$ cat config.mk
export PLATFORM = asap7
export DESIGN_NAME = mem_stage_hs
export DESIGN_NICKNAME = d
export VERILOG_FILES = /design/src/rtl/mem_stage_hs.sv
export SDC_FILE = /design/constraint.sdc
export NUM_CORES = 1
export LEC_CHECK = 0
export BUFFER_PORTS_ARGS = -buffer_cell BUFx2_ASAP7_75t_R
export CORE_MARGIN = 1
export CORE_UTILIZATION = 60
export CORNER = TC
export CTS_CLUSTER_DIAMETER = 10
export DETAILED_ROUTE_END_ITERATION = 6
export GPL_TIMING_DRIVEN = 0
export HOLD_SLACK_MARGIN = 6.0
export PLACE_DENSITY_LB_ADDON = 0.15
export SYNTH_ARGS = -nofsm -noshare
export SYNTH_HDL_FRONTEND = slang
export SYNTH_SLANG_ARGS = --single-unit
$ cat constraint.sdc
# times in ps, capacitances in fF
create_clock -name clock -period 590 [get_ports clock]
set_clock_uncertainty 10 [all_clocks]
set_input_delay 177 -clock clock [delete_from_list [all_inputs] [get_ports clock]]
set_output_delay 177 -clock clock [all_outputs]
set_load 1 [all_outputs]
$ cat src/rtl/mem_stage_hs.sv
// mem_stage_hs -- memory stage of the swt16 pipeline (between execute and
// writeback).
//
// Accepts one instruction at a time from execute. ALU-only instructions and
// misaligned word accesses are retired on the next cycle. Aligned loads and
// stores are latched and sent to a variable-latency data memory over a
// req/gnt/rvalid handshake. Upstream is stalled until the access completes.
// A watchdog aborts accesses that never complete.
//
// Ports
//   clock, reset             rising-edge clock, asynchronous active-low reset
//   in_valid .. in_mem_wr_word
//                            instruction and operands from execute
//   out_stall                upstream must hold (state != IDLE)
//   out_dmem_req/we/addr/wdata/be
//                            memory request, held stable until in_dmem_gnt
//   in_dmem_gnt, in_dmem_rvalid, in_dmem_rdata
//                            memory grant and read response
//   out_valid .. out_pc      registered writeback bundle (one-cycle valid pulse)
//   out_misalign_err         word access with non-zero low address bits
//   out_timeout_err          access aborted by the watchdog
// out_misalign_err and out_timeout_err are meaningful only while out_valid is 1.

module mem_stage_hs #(
    parameter int DMEM_ADDR_WIDTH = 12,
    parameter int DMEM_WORD_WIDTH = 16,
    parameter int IALU_WORD_WIDTH = 16,
    parameter int PMEM_WORD_WIDTH = 16,
    parameter int PC_WIDTH        = 12,
    parameter int REG_IDX_WIDTH   = 4,
    parameter int TIMEOUT_WIDTH   = 8,
    localparam int NB             = DMEM_WORD_WIDTH / 8,
    localparam int LB             = $clog2(NB)
) (
    input  logic                         clock,
    input  logic                         reset,

    input  logic                         in_valid,
    input  logic                         in_act_load_dmem,
    input  logic                         in_act_store_dmem,
    input  logic                         in_size_byte,
    input  logic                         in_load_signed,
    input  logic                         in_act_write_res_to_reg,
    input  logic [PMEM_WORD_WIDTH-1:0]   in_instr,
    input  logic [PC_WIDTH-1:0]          in_pc,
    input  logic [IALU_WORD_WIDTH-1:0]   in_res,
    input  logic [REG_IDX_WIDTH-1:0]     in_res_reg_idx,
    input  logic [DMEM_ADDR_WIDTH-1:0]   in_mem_addr,
    input  logic [DMEM_WORD_WIDTH-1:0]   in_mem_wr_word,

    output logic                         out_stall,

    output logic                         out_dmem_req,
    output logic                         out_dmem_we,
    output logic [DMEM_ADDR_WIDTH-LB-1:0] out_dmem_addr,
    output logic [DMEM_WORD_WIDTH-1:0]   out_dmem_wdata,
    output logic [NB-1:0]                out_dmem_be,
    input  logic                         in_dmem_gnt,
    input  logic                         in_dmem_rvalid,
    input  logic [DMEM_WORD_WIDTH-1:0]   in_dmem_rdata,

    output logic                         out_valid,
    output logic                         out_act_write_res_to_reg,
    output logic [IALU_WORD_WIDTH-1:0]   out_res,
    output logic [REG_IDX_WIDTH-1:0]     out_res_reg_idx,
    output logic [PMEM_WORD_WIDTH-1:0]   out_instr,
    output logic [PC_WIDTH-1:0]          out_pc,
    output logic                         out_misalign_err,
    output logic                         out_timeout_err
);

    typedef enum logic [1:0] {
        IDLE = 2'd0,
        REQ  = 2'd1,
        RESP = 2'd2
    } state_t;

    state_t state_reg, state_next;

    // Access captured on acceptance; drives the request and the result.
    logic                         is_store_reg;
    logic                         size_byte_reg;
    logic                         load_signed_reg;
    logic                         wr_en_reg;
    logic [PMEM_WORD_WIDTH-1:0]   instr_reg;
    logic [PC_WIDTH-1:0]          pc_reg;
    logic [IALU_WORD_WIDTH-1:0]   res_reg;
    logic [REG_IDX_WIDTH-1:0]     idx_reg;
    logic [DMEM_ADDR_WIDTH-1:0]   addr_reg;
    logic [DMEM_WORD_WIDTH-1:0]   st_data_reg;

    logic [TIMEOUT_WIDTH-1:0]     wd_reg;
    logic [TIMEOUT_WIDTH-1:0]     wd_inc;

    // Registered writeback bundle.
    logic                         out_valid_reg;
    logic                         out_wr_reg;
    logic [IALU_WORD_WIDTH-1:0]   out_res_reg;
    logic [REG_IDX_WIDTH-1:0]     out_idx_reg;
    logic [PMEM_WORD_WIDTH-1:0]   out_instr_reg;
    logic [PC_WIDTH-1:0]          out_pc_reg;
    logic                         out_mis_reg;
    logic                         out_to_reg;

    // Control decoded in the next-state process.
    logic                         is_mem_op;
    logic                         is_misaligned;
    logic                         wd_expired;
    logic                         latch_en;
    logic                         out_en;
    logic                         out_from_in;
    logic [IALU_WORD_WIDTH-1:0]   res_next;
    logic                         wr_next;
    logic                         mis_next;
    logic                         to_next;

    // Byte-lane helpers.
    logic [LB-1:0]                lane_idx;
    logic [7:0]                   rd_lane [NB];
    logic [NB-1:0]                be_byte;
    logic [DMEM_WORD_WIDTH-1:0]   wdata_rep;
    logic [7:0]                   ld_byte;
    logic [DMEM_WORD_WIDTH-1:0]   ld_data;
    logic                         req_active;

    assign lane_idx = addr_reg[LB-1:0];

    genvar gi;
    generate
        for (gi = 0; gi < NB; gi++) begin : g_lane
            assign rd_lane[gi]           = in_dmem_rdata[8*gi +: 8];
            assign be_byte[gi]           = (lane_idx == LB'(gi));
            assign wdata_rep[8*gi +: 8]  = st_data_reg[7:0];
        end
    endgenerate

    assign ld_byte = rd_lane[lane_idx];
    assign ld_data = size_byte_reg
                   ? {{(DMEM_WORD_WIDTH-8){load_signed_reg & ld_byte[7]}}, ld_byte}
                   : in_dmem_rdata;

    assign is_mem_op     = in_act_load_dmem | in_act_store_dmem;
    assign is_misaligned = !in_size_byte && (in_mem_addr[LB-1:0] != '0);

    // The access is abandoned on the edge at which the count would reach all
    // ones, so a never-granted request stays up for 2**TIMEOUT_WIDTH-1 cycles.
    assign wd_inc     = wd_reg + TIMEOUT_WIDTH'(1);
    assign wd_expired = (wd_inc == '1);

    always_comb begin
        state_next  = state_reg;
        latch_en    = 1'b0;
        out_en      = 1'b0;
        out_from_in = 1'b0;
        res_next    = res_reg;
        wr_next     = 1'b0;
        mis_next    = 1'b0;
        to_next     = 1'b0;
        unique case (state_reg)
            IDLE: begin
                if (in_valid) begin
                    if (!is_mem_op) begin
                        out_en      = 1'b1;
                        out_from_in = 1'b1;
                        res_next    = in_res;
                        wr_next     = in_act_write_res_to_reg;
                    end else if (is_misaligned) begin
                        out_en      = 1'b1;
                        out_from_in = 1'b1;
                        res_next    = in_res;
                        mis_next    = 1'b1;
                    end else begin
                        latch_en    = 1'b1;
                        state_next  = REQ;
                    end
                end
            end
            REQ: begin
                // A grant in the expiry cycle wins over the watchdog.
                if (in_dmem_gnt) begin
                    if (is_store_reg) begin
                        state_next = IDLE;
                        out_en     = 1'b1;
                        wr_next    = wr_en_reg;
                    end else begin
                        state_next = RESP;
                    end
                end else if (wd_expired) begin
                    state_next = IDLE;
                    out_en     = 1'b1;
                    to_next    = 1'b1;
                end
            end
            RESP: begin
                if (in_dmem_rvalid) begin
                    state_next = IDLE;
                    out_en     = 1'b1;
                    res_next   = ld_data;
                    wr_next    = wr_en_reg;
                end else if (wd_expired) begin
                    state_next = IDLE;
                    out_en     = 1'b1;
                    to_next    = 1'b1;
                end
            end
            default: state_next = IDLE;
        endcase
    end

    always_ff @(posedge clock or negedge reset) begin
        if (!reset) begin
            state_reg <= IDLE;
            wd_reg    <= '0;
        end else begin
            state_reg <= state_next;
            if (latch_en) begin
                wd_reg <= '0;
            end else if (state_reg != IDLE) begin
                wd_reg <= wd_inc;
            end
        end
    end

    always_ff @(posedge clock or negedge reset) begin
        if (!reset) begin
            is_store_reg    <= 1'b0;
            size_byte_reg   <= 1'b0;
            load_signed_reg <= 1'b0;
            wr_en_reg       <= 1'b0;
            instr_reg       <= '0;
            pc_reg          <= '0;
            res_reg         <= '0;
            idx_reg         <= '0;
            addr_reg        <= '0;
            st_data_reg     <= '0;
        end else if (latch_en) begin
            // Load+store together behaves as a store.
            is_store_reg    <= in_act_store_dmem;
            size_byte_reg   <= in_size_byte;
            load_signed_reg <= in_load_signed;
            wr_en_reg       <= in_act_write_res_to_reg;
            instr_reg       <= in_instr;
            pc_reg          <= in_pc;
            res_reg         <= in_res;
            idx_reg         <= in_res_reg_idx;
            addr_reg        <= in_mem_addr;
            st_data_reg     <= in_mem_wr_word;
        end
    end

    always_ff @(posedge clock or negedge reset) begin
        if (!reset) begin
            out_valid_reg <= 1'b0;
            out_wr_reg    <= 1'b0;
            out_res_reg   <= '0;
            out_idx_reg   <= '0;
            out_instr_reg <= '0;
            out_pc_reg    <= '0;
            out_mis_reg   <= 1'b0;
            out_to_reg    <= 1'b0;
        end else begin
            out_valid_reg <= out_en;
            // Bundle only changes on a retirement so it stays stable between pulses.
            if (out_en) begin
                out_wr_reg  <= wr_next;
                out_res_reg <= res_next;
                out_mis_reg <= mis_next;
                out_to_reg  <= to_next;
                if (out_from_in) begin
                    out_idx_reg   <= in_res_reg_idx;
                    out_instr_reg <= in_instr;
                    out_pc_reg    <= in_pc;
                end else begin
                    out_idx_reg   <= idx_reg;
                    out_instr_reg <= instr_reg;
                    out_pc_reg    <= pc_reg;
                end
            end
        end
    end

    assign req_active     = (state_reg == REQ);
    assign out_stall      = (state_reg != IDLE);
    assign out_dmem_req   = req_active;
    assign out_dmem_we    = req_active & is_store_reg;
    assign out_dmem_addr  = req_active ? addr_reg[DMEM_ADDR_WIDTH-1:LB] : '0;
    assign out_dmem_be    = !req_active ? '0 : (size_byte_reg ? be_byte : '1);
    assign out_dmem_wdata = !req_active ? '0 : (size_byte_reg ? wdata_rep : st_data_reg);

    assign out_valid                = out_valid_reg;
    assign out_act_write_res_to_reg = out_wr_reg;
    assign out_res                  = out_res_reg;
    assign out_res_reg_idx          = out_idx_reg;
    assign out_instr                = out_instr_reg;
    assign out_pc                   = out_pc_reg;
    assign out_misalign_err         = out_mis_reg;
    assign out_timeout_err          = out_to_reg;

endmodule

==> qor.csv, run 1 <==
stage,metric,value,unit
sta,setup_violations,0,
cells_and_area,antenna_cells,0,
setup_path,path_buf_inv,5,
setup_path,crit_path_top_delay_cell,DFFASRHQNx1,
setup_path,cp_top_family,buffers and inverters,
power_and_ir_drop,p_per_area,10510,nW/um^2
clock_tree,clock_path_buffers,2,
sta,worstMarginPinSlew,115.6,ps
clock_tree,cts_tree,done,
drt,wl_m2,799,microns
placed_design,place_congestion,0.5545,
sta,hold_violations,0,
clock_tree,cts.sinks,142,
cells_and_area,fin_nets,1246,
clock_tree,clk_pin_slew,15,ps
setup_path,setup.worst_path.end_class,output port,
synthesis,avgSynthCellArea,0.1388,sq um
floorplanning,fp.dieH,15.58,microns
drt,wl_per_cell,2.007,microns
clock_tree,cts_resized,0,
cells_and_area,nFillCells,990,
setup_path,cp_cell_sequence,BUFx2 -> BUFx2 -> BUFx2 -> BUFx2 -> NAND2x1 -> OA211x2 -> BUFx2,
global_routing,grt_pass1_wl,4017,microns
power_and_ir_drop,p_int,0.9416,mW
sta,grt_setup_unrepaired,false,
global_routing,grt_pass1_vias,8285,
clock_tree,h-tree-depth,4,
flow_run,maxCapViolCount,0,
drt,routed_via_density,6.963,
min_path,min_path_type,reg -> reg,
global_routing,grt_use_total,0.1279,
placed_design,hpwl,1908,microns
sta,tns,0,ps
clock_tree,cts_setup_buffers,0,
sta,slew_viol_final,0,
floorplanning,initial_core_util,0.6048,
synthesis,netlist_instances,797,
setup_path,slowest_delay,55,ps
power_and_ir_drop,power_frac_clock,0.180,
power_and_ir_drop,leakage,95.77,nW
global_routing,grt_max_degree,55,
synthesis,synth_cell_types,31,
setup_path,crit_type,reg -> out,
clock_tree,cts_buffers,17,
synthesis,seq_area_frac_synth,0.4864,
drt,wl_m3,1221,microns
power_and_ir_drop,pwr-share-seq,0.378,
sta,max_freq,1803,MHz
cells_and_area,layout-drive-gt1-share,0.3103,
sta,finalCriticalPeriod,554.6,ps
floorplanning,rows,50,
floorplanning,die_area,242.7,sq um
cells_and_area,synthToLayoutAreaGrowth,26.21,%
setup_path,cp-start-kind,register,
clock_tree,clk_latency,85,ps
cells_and_area,mostFrequentLayoutCells,"BUFx2, DFFASRHQNx1, TIEHIx1",
placed_design,io_buffers,185,
cells_and_area,final_common_cell,BUFx2,
clock_tree,ctsHoldBuffers,0,
synthesis,syn_area,110.7,sq um
drt,drt_iter0_markers,305,
floorplanning,die_w,15.58,microns
drt,finalWirelength,2523,microns
power_and_ir_drop,combPwrFrac,0.442,
floorplanning,ios,186,
cells_and_area,register_area,53.83,sq um
power_and_ir_drop,ir_drop,3226,uV
setup_path,crit_top_cell,BUFx2,
power_and_ir_drop,swShare,0.3584,
setup_path,crit_arrival,368,ps
synthesis,yosys_warnings,1,
drt,drcViolationCount,0,
setup_path,timing.critical_path.fanout_max,10,
sta,timing.final.crit_share,0.9400,
drt,wl_m4,393,microns
drt,first_pass_iters,4,
status,status,"complete, no violations",
synthesis,synth_seq_cells,142,
sta,timing.hold.ws,47.12,ps
drt,vias,8753,
cells_and_area,multiInputGateArea,46.25,sq um
floorplanning,coreArea,183.0,sq um
clock_tree,cts-root-buf,BUFx4,
power_and_ir_drop,power_switching,0.5260,mW
setup_path,cp_data_required_time,403,ps
drt,ant_nets,0,
global_routing,globalRouteOverflowTotal,0,
sta,maxSlewHeadroom,0.6386,
-- kinds of logic after synthesis --
logic type / Yosys count / share of synthesized area
compound gates: 237 / 0.2203
xor+xnor: 2 / 0.002899
buf+inv: 178 / 0.09526
flops: 142 / 0.4864
other cells: 1 / 0.0003953
simple gates: 237 / 0.1947
-- final timing paths --
kind	startpoint	to	slack (ps)	cells past startpoint
worst max register to register	state_reg[0]$_DFFE_PN0P_	out_instr[1]$_DFFE_PN0P_	231	9
max in group asynchronous	reset	st_data_reg[11]$_DFFE_PN0P_	362	2
worst min-delay path	out_timeout_err$_DFFE_PN0P_	out_timeout_err$_DFFE_PN0P_	47	1
worst min register to register	out_timeout_err$_DFFE_PN0P_	out_timeout_err$_DFFE_PN0P_	47	1
worst max-delay path	size_byte_reg$_DFFE_PN0P_	out_dmem_wdata[14]	35	7
min in group asynchronous	reset	out_instr[1]$_DFFE_PN0P_	98	1
-- layout make-up --
| type | count | share of cell area |
|---|---|---|
| Tap cell | 100 | 0.02088 |
| Sequential cell | 142 | 0.3854 |
| Multi-Input combinational cell | 476 | 0.3311 |
| Timing Repair Buffer | 187 | 0.1030 |
| Clock inverter | 13 | 0.01368 |
| Clock buffer | 19 | 0.02589 |
| Inverter | 117 | 0.03769 |
| Buffer | 61 | 0.03779 |
| Tie cell | 142 | 0.04447 |
-- metrics by stage --
stage	worst slack (ps)	area [sq um]	instances	power, mW	utilization
global route	20.46	139.7	1257	1.518	0.7633
global placement	129.7	133.2	1223	1.195	0.7281
detailed placement	126.1	134.1	1225	1.206	0.7331
floorplan	170.8	116.8	938	1.046	-
CTS	34.72	139.7	1257	1.469	0.7633
finish	35.39	139.7	1257	1.468	0.7633
-- power groups by stage --
stage	combinational (mW)	sequential, mW	clock (mW)
CTS	0.648	0.555	0.266
floorplan	0.496	0.549	0
global placement	0.636	0.559	0
detailed placement	0.645	0.561	0
finish	0.648	0.555	0.265
global route	0.680	0.563	0.274
-- per-layer routing --
| layer | share of wire | vias to the layer above | track usage |
|---|---|---|---|
| M1 | - | 3233 | - |
| M2 | 0.32 | 4680 | 0.2792 |
| M3 | 0.48 | 710 | 0.2541 |
| M4 | 0.16 | 130 | 0.05861 |
| M5 | 0.043 | 0 | 0.03900 |
| M6 | 0 | 0 | 0 |
| M7 | 0 | - | 0 |
-- cell usage after synthesis --
library cell	number	share of area
AO21x2	1	0.00092
OAI22x1	1	0.0013
INVx11	1	0.0017
OR2x2	3	0.0024
AO21x1	135	0.11
AND3x2	1	0.00092
OA21x2	23	0.021
INVx1	116	0.046
OA211x2	10	0.011
OA31x2	6	0.012
AO221x1	8	0.011
OAI21x1	3	0.0032
OR4x1	17	0.016
XOR2x2	1	0.0014
AO33x2	1	0.0013
DFFASRHQNx1	142	0.49
XNOR2x2	1	0.0014
AOI21x1	36	0.038
OR5x1	2	0.0021
NOR2x1	82	0.065
AND3x1	49	0.039
AOI211x1	2	0.0032
BUFx2	56	0.037
OR3x1	3	0.0024
NAND2x1	15	0.012
BUFx6f	1	0.0013
AND4x1	34	0.031
AND2x2	31	0.025
BUFx12f	4	0.0095
TIEHIx1	1	0.00040
AO32x1	11	0.012
Power figures use the tool's default switching activity.
==> run 2: changes to the inputs <==
Settings changed: CELL_PAD_IN_SITES_DETAIL_PLACEMENT set to 0, CELL_PAD_IN_SITES_GLOBAL_PLACEMENT set to 2, CORE_UTILIZATION 60 to 39.
==> qor.csv, run 2 (same netlist as run 1, synthesis figures left out) <==
stage,metric,value,unit
clock_tree,cts-root-buf,BUFx4,
clock_tree,ctsHoldBuffers,0,
sta,layout_setup_ws,35.53,ps
sta,finalCriticalPeriod,554.5,ps
setup_path,crit_type,reg -> out,
placed_design,place_congestion,0.5612,
global_routing,grt_max_degree,43,
cells_and_area,layout-drive-gt1-share,0.3109,
clock_tree,cts_setup_buffers,0,
placed_design,io_buffers,185,
power_and_ir_drop,ir_drop,2971,uV
floorplanning,coreArea,281.1,sq um
min_path,min_path_type,reg -> reg,
clock_tree,cts_resized,0,
floorplanning,fp.dieH,18.84,microns
sta,grt_setup_unrepaired,false,
sta,worstMarginPinSlew,94.52,ps
floorplanning,rows,62,
drt,ant_nets,0,
placed_design,place_area,135.2,sq um
floorplanning,die_w,18.84,microns
setup_path,timing.critical_path.fanout_max,10,
sta,maxSlewHeadroom,0.7046,
cells_and_area,synthToLayoutAreaGrowth,26.86,%
sta,hold_violations,0,
floorplanning,die_area,355.1,sq um
power_and_ir_drop,pwr-share-seq,0.373,
setup_path,setup.worst_path.end_class,output port,
drt,vias,8533,
sta,max_freq,1804,MHz
global_routing,grt_pass1_vias,7962,
cells_and_area,mostFrequentLayoutCells,"BUFx2, DFFASRHQNx1, TIEHIx1",
cells_and_area,fin_util,0.4994,
floorplanning,ios,186,
sta,slew_viol_final,0,
clock_tree,clock_path_buffers,2,
cells_and_area,final_common_cell,BUFx2,
power_and_ir_drop,power_frac_clock,0.190,
placed_design,pre_cts_slack,126.8,ps
global_routing,globalRouteOverflowTotal,0,
floorplanning,initial_core_util,0.3936,
drt,drt_iter0_markers,248,
global_routing,grt_use_total,0.09734,
cells_and_area,antenna_cells,0,
setup_path,cp_data_required_time,403,ps
drt,finalWirelength,2828,microns
power_and_ir_drop,power_switching,0.5210,mW
clock_tree,cts_tree,done,
setup_path,crit_arrival,367,ps
power_and_ir_drop,leakage,96.86,nW
drt,drcViolationCount,0,
setup_path,cp-start-kind,register,
clock_tree,cts_buffers,17,
drt,first_pass_iters,4,
power_and_ir_drop,swShare,0.3513,
status,status,"complete, no violations",
power_and_ir_drop,p_per_area,10560,nW/um^2
global_routing,grt_pass1_wl,4342,microns
placed_design,hpwl,2098,microns
drt,wl_per_cell,2.206,microns
clock_tree,clk_pin_slew,16,ps
sta,timing.final.crit_share,0.9398,
power_and_ir_drop,fin_total_pwr,1.483,mW
cells_and_area,fin_area,140.4,sq um
drt,routed_via_density,6.656,
power_and_ir_drop,p_int,0.9620,mW
clock_tree,h-tree-depth,4,
flow_run,maxCapViolCount,0,
cells_and_area,fin_nets,1247,
clock_tree,cts.sinks,142,
clock_tree,clk_latency,85,ps
sta,tns,0,ps
power_and_ir_drop,combPwrFrac,0.437,
sta,setup_violations,0,
==> run 2: changes by cell type in the layout (fill, tap and decap cells not counted), sizes merged <==
cell     previous run  this run
CKINVDC             3         0
BUF               267       271
==> run 2: cell type report <==
cell class	count	area (sq um)
clock inverters	10	0.9331
fillers	1633	140.7
flip-flops and latches	142	53.83
multi-input cells	476	46.25
repair buffers	188	14.71
plain buffers	61	5.278
well taps	124	3.616
inverters	117	5.263
tie cells	142	6.211
clock buffers	22	4.301
==> run 2: final timing paths <==
path	from	end	slack [ps]	cells past startpoint
max	size_byte_reg$_DFFE_PN0P_	out_dmem_wdata[14]	36	7
min	out_timeout_err$_DFFE_PN0P_	out_timeout_err$_DFFE_PN0P_	49	1
max reg2reg	wd_reg[3]$_DFFE_PN0P_	out_res[4]$_DFFE_PN0P_	230	6
min reg2reg	out_timeout_err$_DFFE_PN0P_	out_timeout_err$_DFFE_PN0P_	49	1
max in group asynchronous	reset	wd_reg[2]$_DFFE_PN0P_	336	3
min in group asynchronous	reset	instr_reg[1]$_DFFE_PN0P_	92	1
==> run 2: power by group through the flow <==
stage | Clock (mW) | Sequential, mW | Combinational, mW
2_1_floorplan | 0 | 0.549 | 0.496
3_3_place_gp | 0 | 0.561 | 0.646
3_5_place_dp | 0 | 0.560 | 0.650
4_1_cts | 0.286 | 0.555 | 0.652
5_1_grt | 0.295 | 0.561 | 0.685
6_report | 0.282 | 0.554 | 0.647
==> run 2: worst max-delay path, stage by stage, from the launching register on <==
cell         delay, ps
DFFASRHQNx1         54
BUFx2               31
BUFx2               37
BUFx2               45
BUFx2               42
NAND2x1             11
OA211x2             38
BUFx2               21
==> run 2: layer usage <==
metal / GRT usage / routed length (microns) / part of all wire / vias up
M1: - / - / - / 3235
M2: 0.2244 / 1148 / 0.41 / 4725
M3: 0.1812 / 1294 / 0.46 / 467
M4: 0.04403 / 280 / 0.099 / 106
M5: 0.03066 / 105 / 0.037 / 0
M6: 0 / 0 / 0 / 0
M7: 0 / 0 / 0 / -
==> run 2: stage by stage <==
stage               std cells  hold slack (ps)
global route             1282            50.21
global placement         1247            47.47
floorplan                 938            45.03
finish                   1282            48.76
CTS                      1282            48.31
detailed placement       1250            47.62
==> run 3: changes to the inputs <==
Settings changed: RECOVER_POWER set to 100.
==> qor.csv, run 3 (same netlist as run 1, synthesis figures left out) <==
stage,metric,value,unit
drt,finalWirelength,2826,microns
clock_tree,cts-root-buf,BUFx4,
setup_path,setup.worst_path.end_class,output port,
drt,routed_via_density,6.648,
clock_tree,cts_setup_buffers,0,
sta,maxSlewHeadroom,0.3232,
min_path,min_delay_worst_endpoint,out_timeout_err$_DFFE_PN0P_,
sta,max_freq,1803,MHz
placed_design,dp_cells,1250,
power_and_ir_drop,ir_drop,2956,uV
power_and_ir_drop,p_per_area,10590,nW/um^2
placed_design,io_buffers,185,
sta,tns,0,ps
sta,grt_setup_unrepaired,false,
global_routing,grt_pass1_vias,7962,
sta,timing.final.crit_share,0.9398,
setup_path,crit_type,reg -> out,
clock_tree,clk_latency,85,ps
drt,drt_iter0_markers,249,
drt,wl_m4,291,microns
floorplanning,initial_core_util,0.3936,
clock_tree,cts_resized,0,
sta,setup_violations,0,
cells_and_area,final_common_cell,BUFx2,
setup_path,timing.critical_path.fanout_max,10,
setup_path,cp-start-kind,register,
clock_tree,cts_buffers,17,
floorplanning,die_area,355.1,sq um
sta,slew_viol_final,0,
clock_tree,cts.sinks,142,
global_routing,grt_max_degree,43,
min_path,hold_start,out_timeout_err$_DFFE_PN0P_,
setup_path,reg2reg_depth,8,
floorplanning,rows,62,
setup_path,rr_startpoint,wd_reg[3]$_DFFE_PN0P_,
clock_tree,ctsHoldBuffers,0,
drt,ant_nets,0,
sta,finalCriticalPeriod,554.5,ps
clock_tree,clk_pin_slew,16,ps
cells_and_area,antenna_cells,0,
cells_and_area,synthToLayoutAreaGrowth,25.05,%
cells_and_area,mostFrequentLayoutCells,"BUFx2, DFFASRHQNx1, TIEHIx1",
floorplanning,fp.dieH,18.84,microns
setup_path,r2r_setup_slack,138,ps
sta,layout_setup_ws,35.50,ps
flow_run,maxCapViolCount,0,
drt,vias,8523,
drt,wl_per_cell,2.204,microns
clock_tree,h-tree-depth,4,
global_routing,globalRouteOverflowTotal,0,
drt,drcViolationCount,0,
clock_tree,cts_tree,done,
drt,wl_m2,1136,microns
placed_design,place_congestion,0.5612,
floorplanning,die_w,18.84,microns
floorplanning,ios,186,
setup_path,cp_data_required_time,403,ps
floorplanning,coreArea,281.1,sq um
global_routing,grt_pass1_wl,4342,microns
sta,hold_violations,0,
status,status,"complete, no violations",
drt,wl_m3,1293,microns
sta,timing.hold.ws,48.88,ps
clock_tree,clock_path_buffers,2,
placed_design,hpwl,2098,microns
min_path,hold_path_depth,1,
global_routing,grt_use_total,0.09734,
setup_path,r2r-end,out_instr[4]$_DFFE_PN0P_,
cells_and_area,layout-drive-gt1-share,0.3083,
cells_and_area,final_cell_count_no_fill,1282,
drt,first_pass_iters,4,
sta,worstMarginPinSlew,216.6,ps
min_path,min_path_type,reg -> reg,
power_and_ir_drop,leakage,92.66,nW
setup_path,crit_arrival,368,ps
placed_design,pre_cts_slack,126.8,ps
cells_and_area,fin_nets,1247,
run 3: changes by cell type in the layout (fill, tap and decap cells not counted):
cell / before / now
AND3x2: 1 / 0
BUFx6f: 1 / 0
AO21x2: 1 / 0
BUFx4: 2 / 1
INVx11: 1 / 0
AND3x1: 49 / 50
BUFx2: 240 / 249
BUFx24: 2 / 0
BUFx16f: 1 / 0
AO21x1: 135 / 136
BUFx12f: 4 / 0
INVx1: 116 / 117
run 3: layout make-up:
class / instances / area, sq um
tap: 124 / 3.616
buffer: 61 / 4.447
multi-input combinational: 476 / 46.22
sequential: 142 / 53.83
fill: 1647 / 142.8
tie: 142 / 6.211
clock inverter: 10 / 0.9331
inverter: 117 / 5.118
timing repair buffer: 188 / 13.71
clock buffer: 22 / 4.301
run 3: where the power goes:
| part | internal, mW | total [mW] | switching, mW |
|---|---|---|---|
| sequential | 0.472 | 0.554 | 0.0821 |
| clock | 0.158 | 0.282 | 0.124 |
| combinational | 0.319 | 0.630 | 0.311 |
| total | 0.949 | 1.47 | 0.517 |
run 3: worst max-delay path by stage:
stage	startpoint	to	slack, ps	cells past startpoint
after global routing	size_byte_reg$_DFFE_PN0P_	out_dmem_wdata[14]	19	7
after detailed placement	size_byte_reg$_DFFE_PN0P_	out_dmem_wdata[14]	127	7
after floorplan	size_byte_reg$_DFFE_PN0P_	out_dmem_wdata[14]	171	6
after CTS	size_byte_reg$_DFFE_PN0P_	out_dmem_wdata[14]	34	7
final	size_byte_reg$_DFFE_PN0P_	out_dmem_wdata[14]	36	7
after global placement	size_byte_reg$_DFFE_PN0P_	out_dmem_wdata[14]	124	7
run 3: routing by layer:
layer	vias up	part of all wire	global-route usage
M1	3235	-	-
M2	4709	0.40	0.2244
M3	473	0.46	0.1812
M4	106	0.10	0.04403
M5	0	0.037	0.03066
M6	0	0	0
M7	-	0	0
run 3: through the flow:
stage / instance area, sq um / utilization / total power, mW
finish: 138.4 / 0.4922 / 1.466
global route: 138.4 / 0.4922 / 1.524
CTS: 140.4 / 0.4994 / 1.493
detailed placement: 135.2 / 0.4808 / 1.210
global placement: 133.9 / 0.4764 / 1.207
floorplan: 116.8 / - / 1.046
run 3: critical path, stage by stage, from the launching register on:
cell	delay, ps
DFFASRHQNx1	54
BUFx2	31
BUFx2	37
BUFx2	44
BUFx2	42
NAND2x1	11
OA211x2	38
BUFx2	21
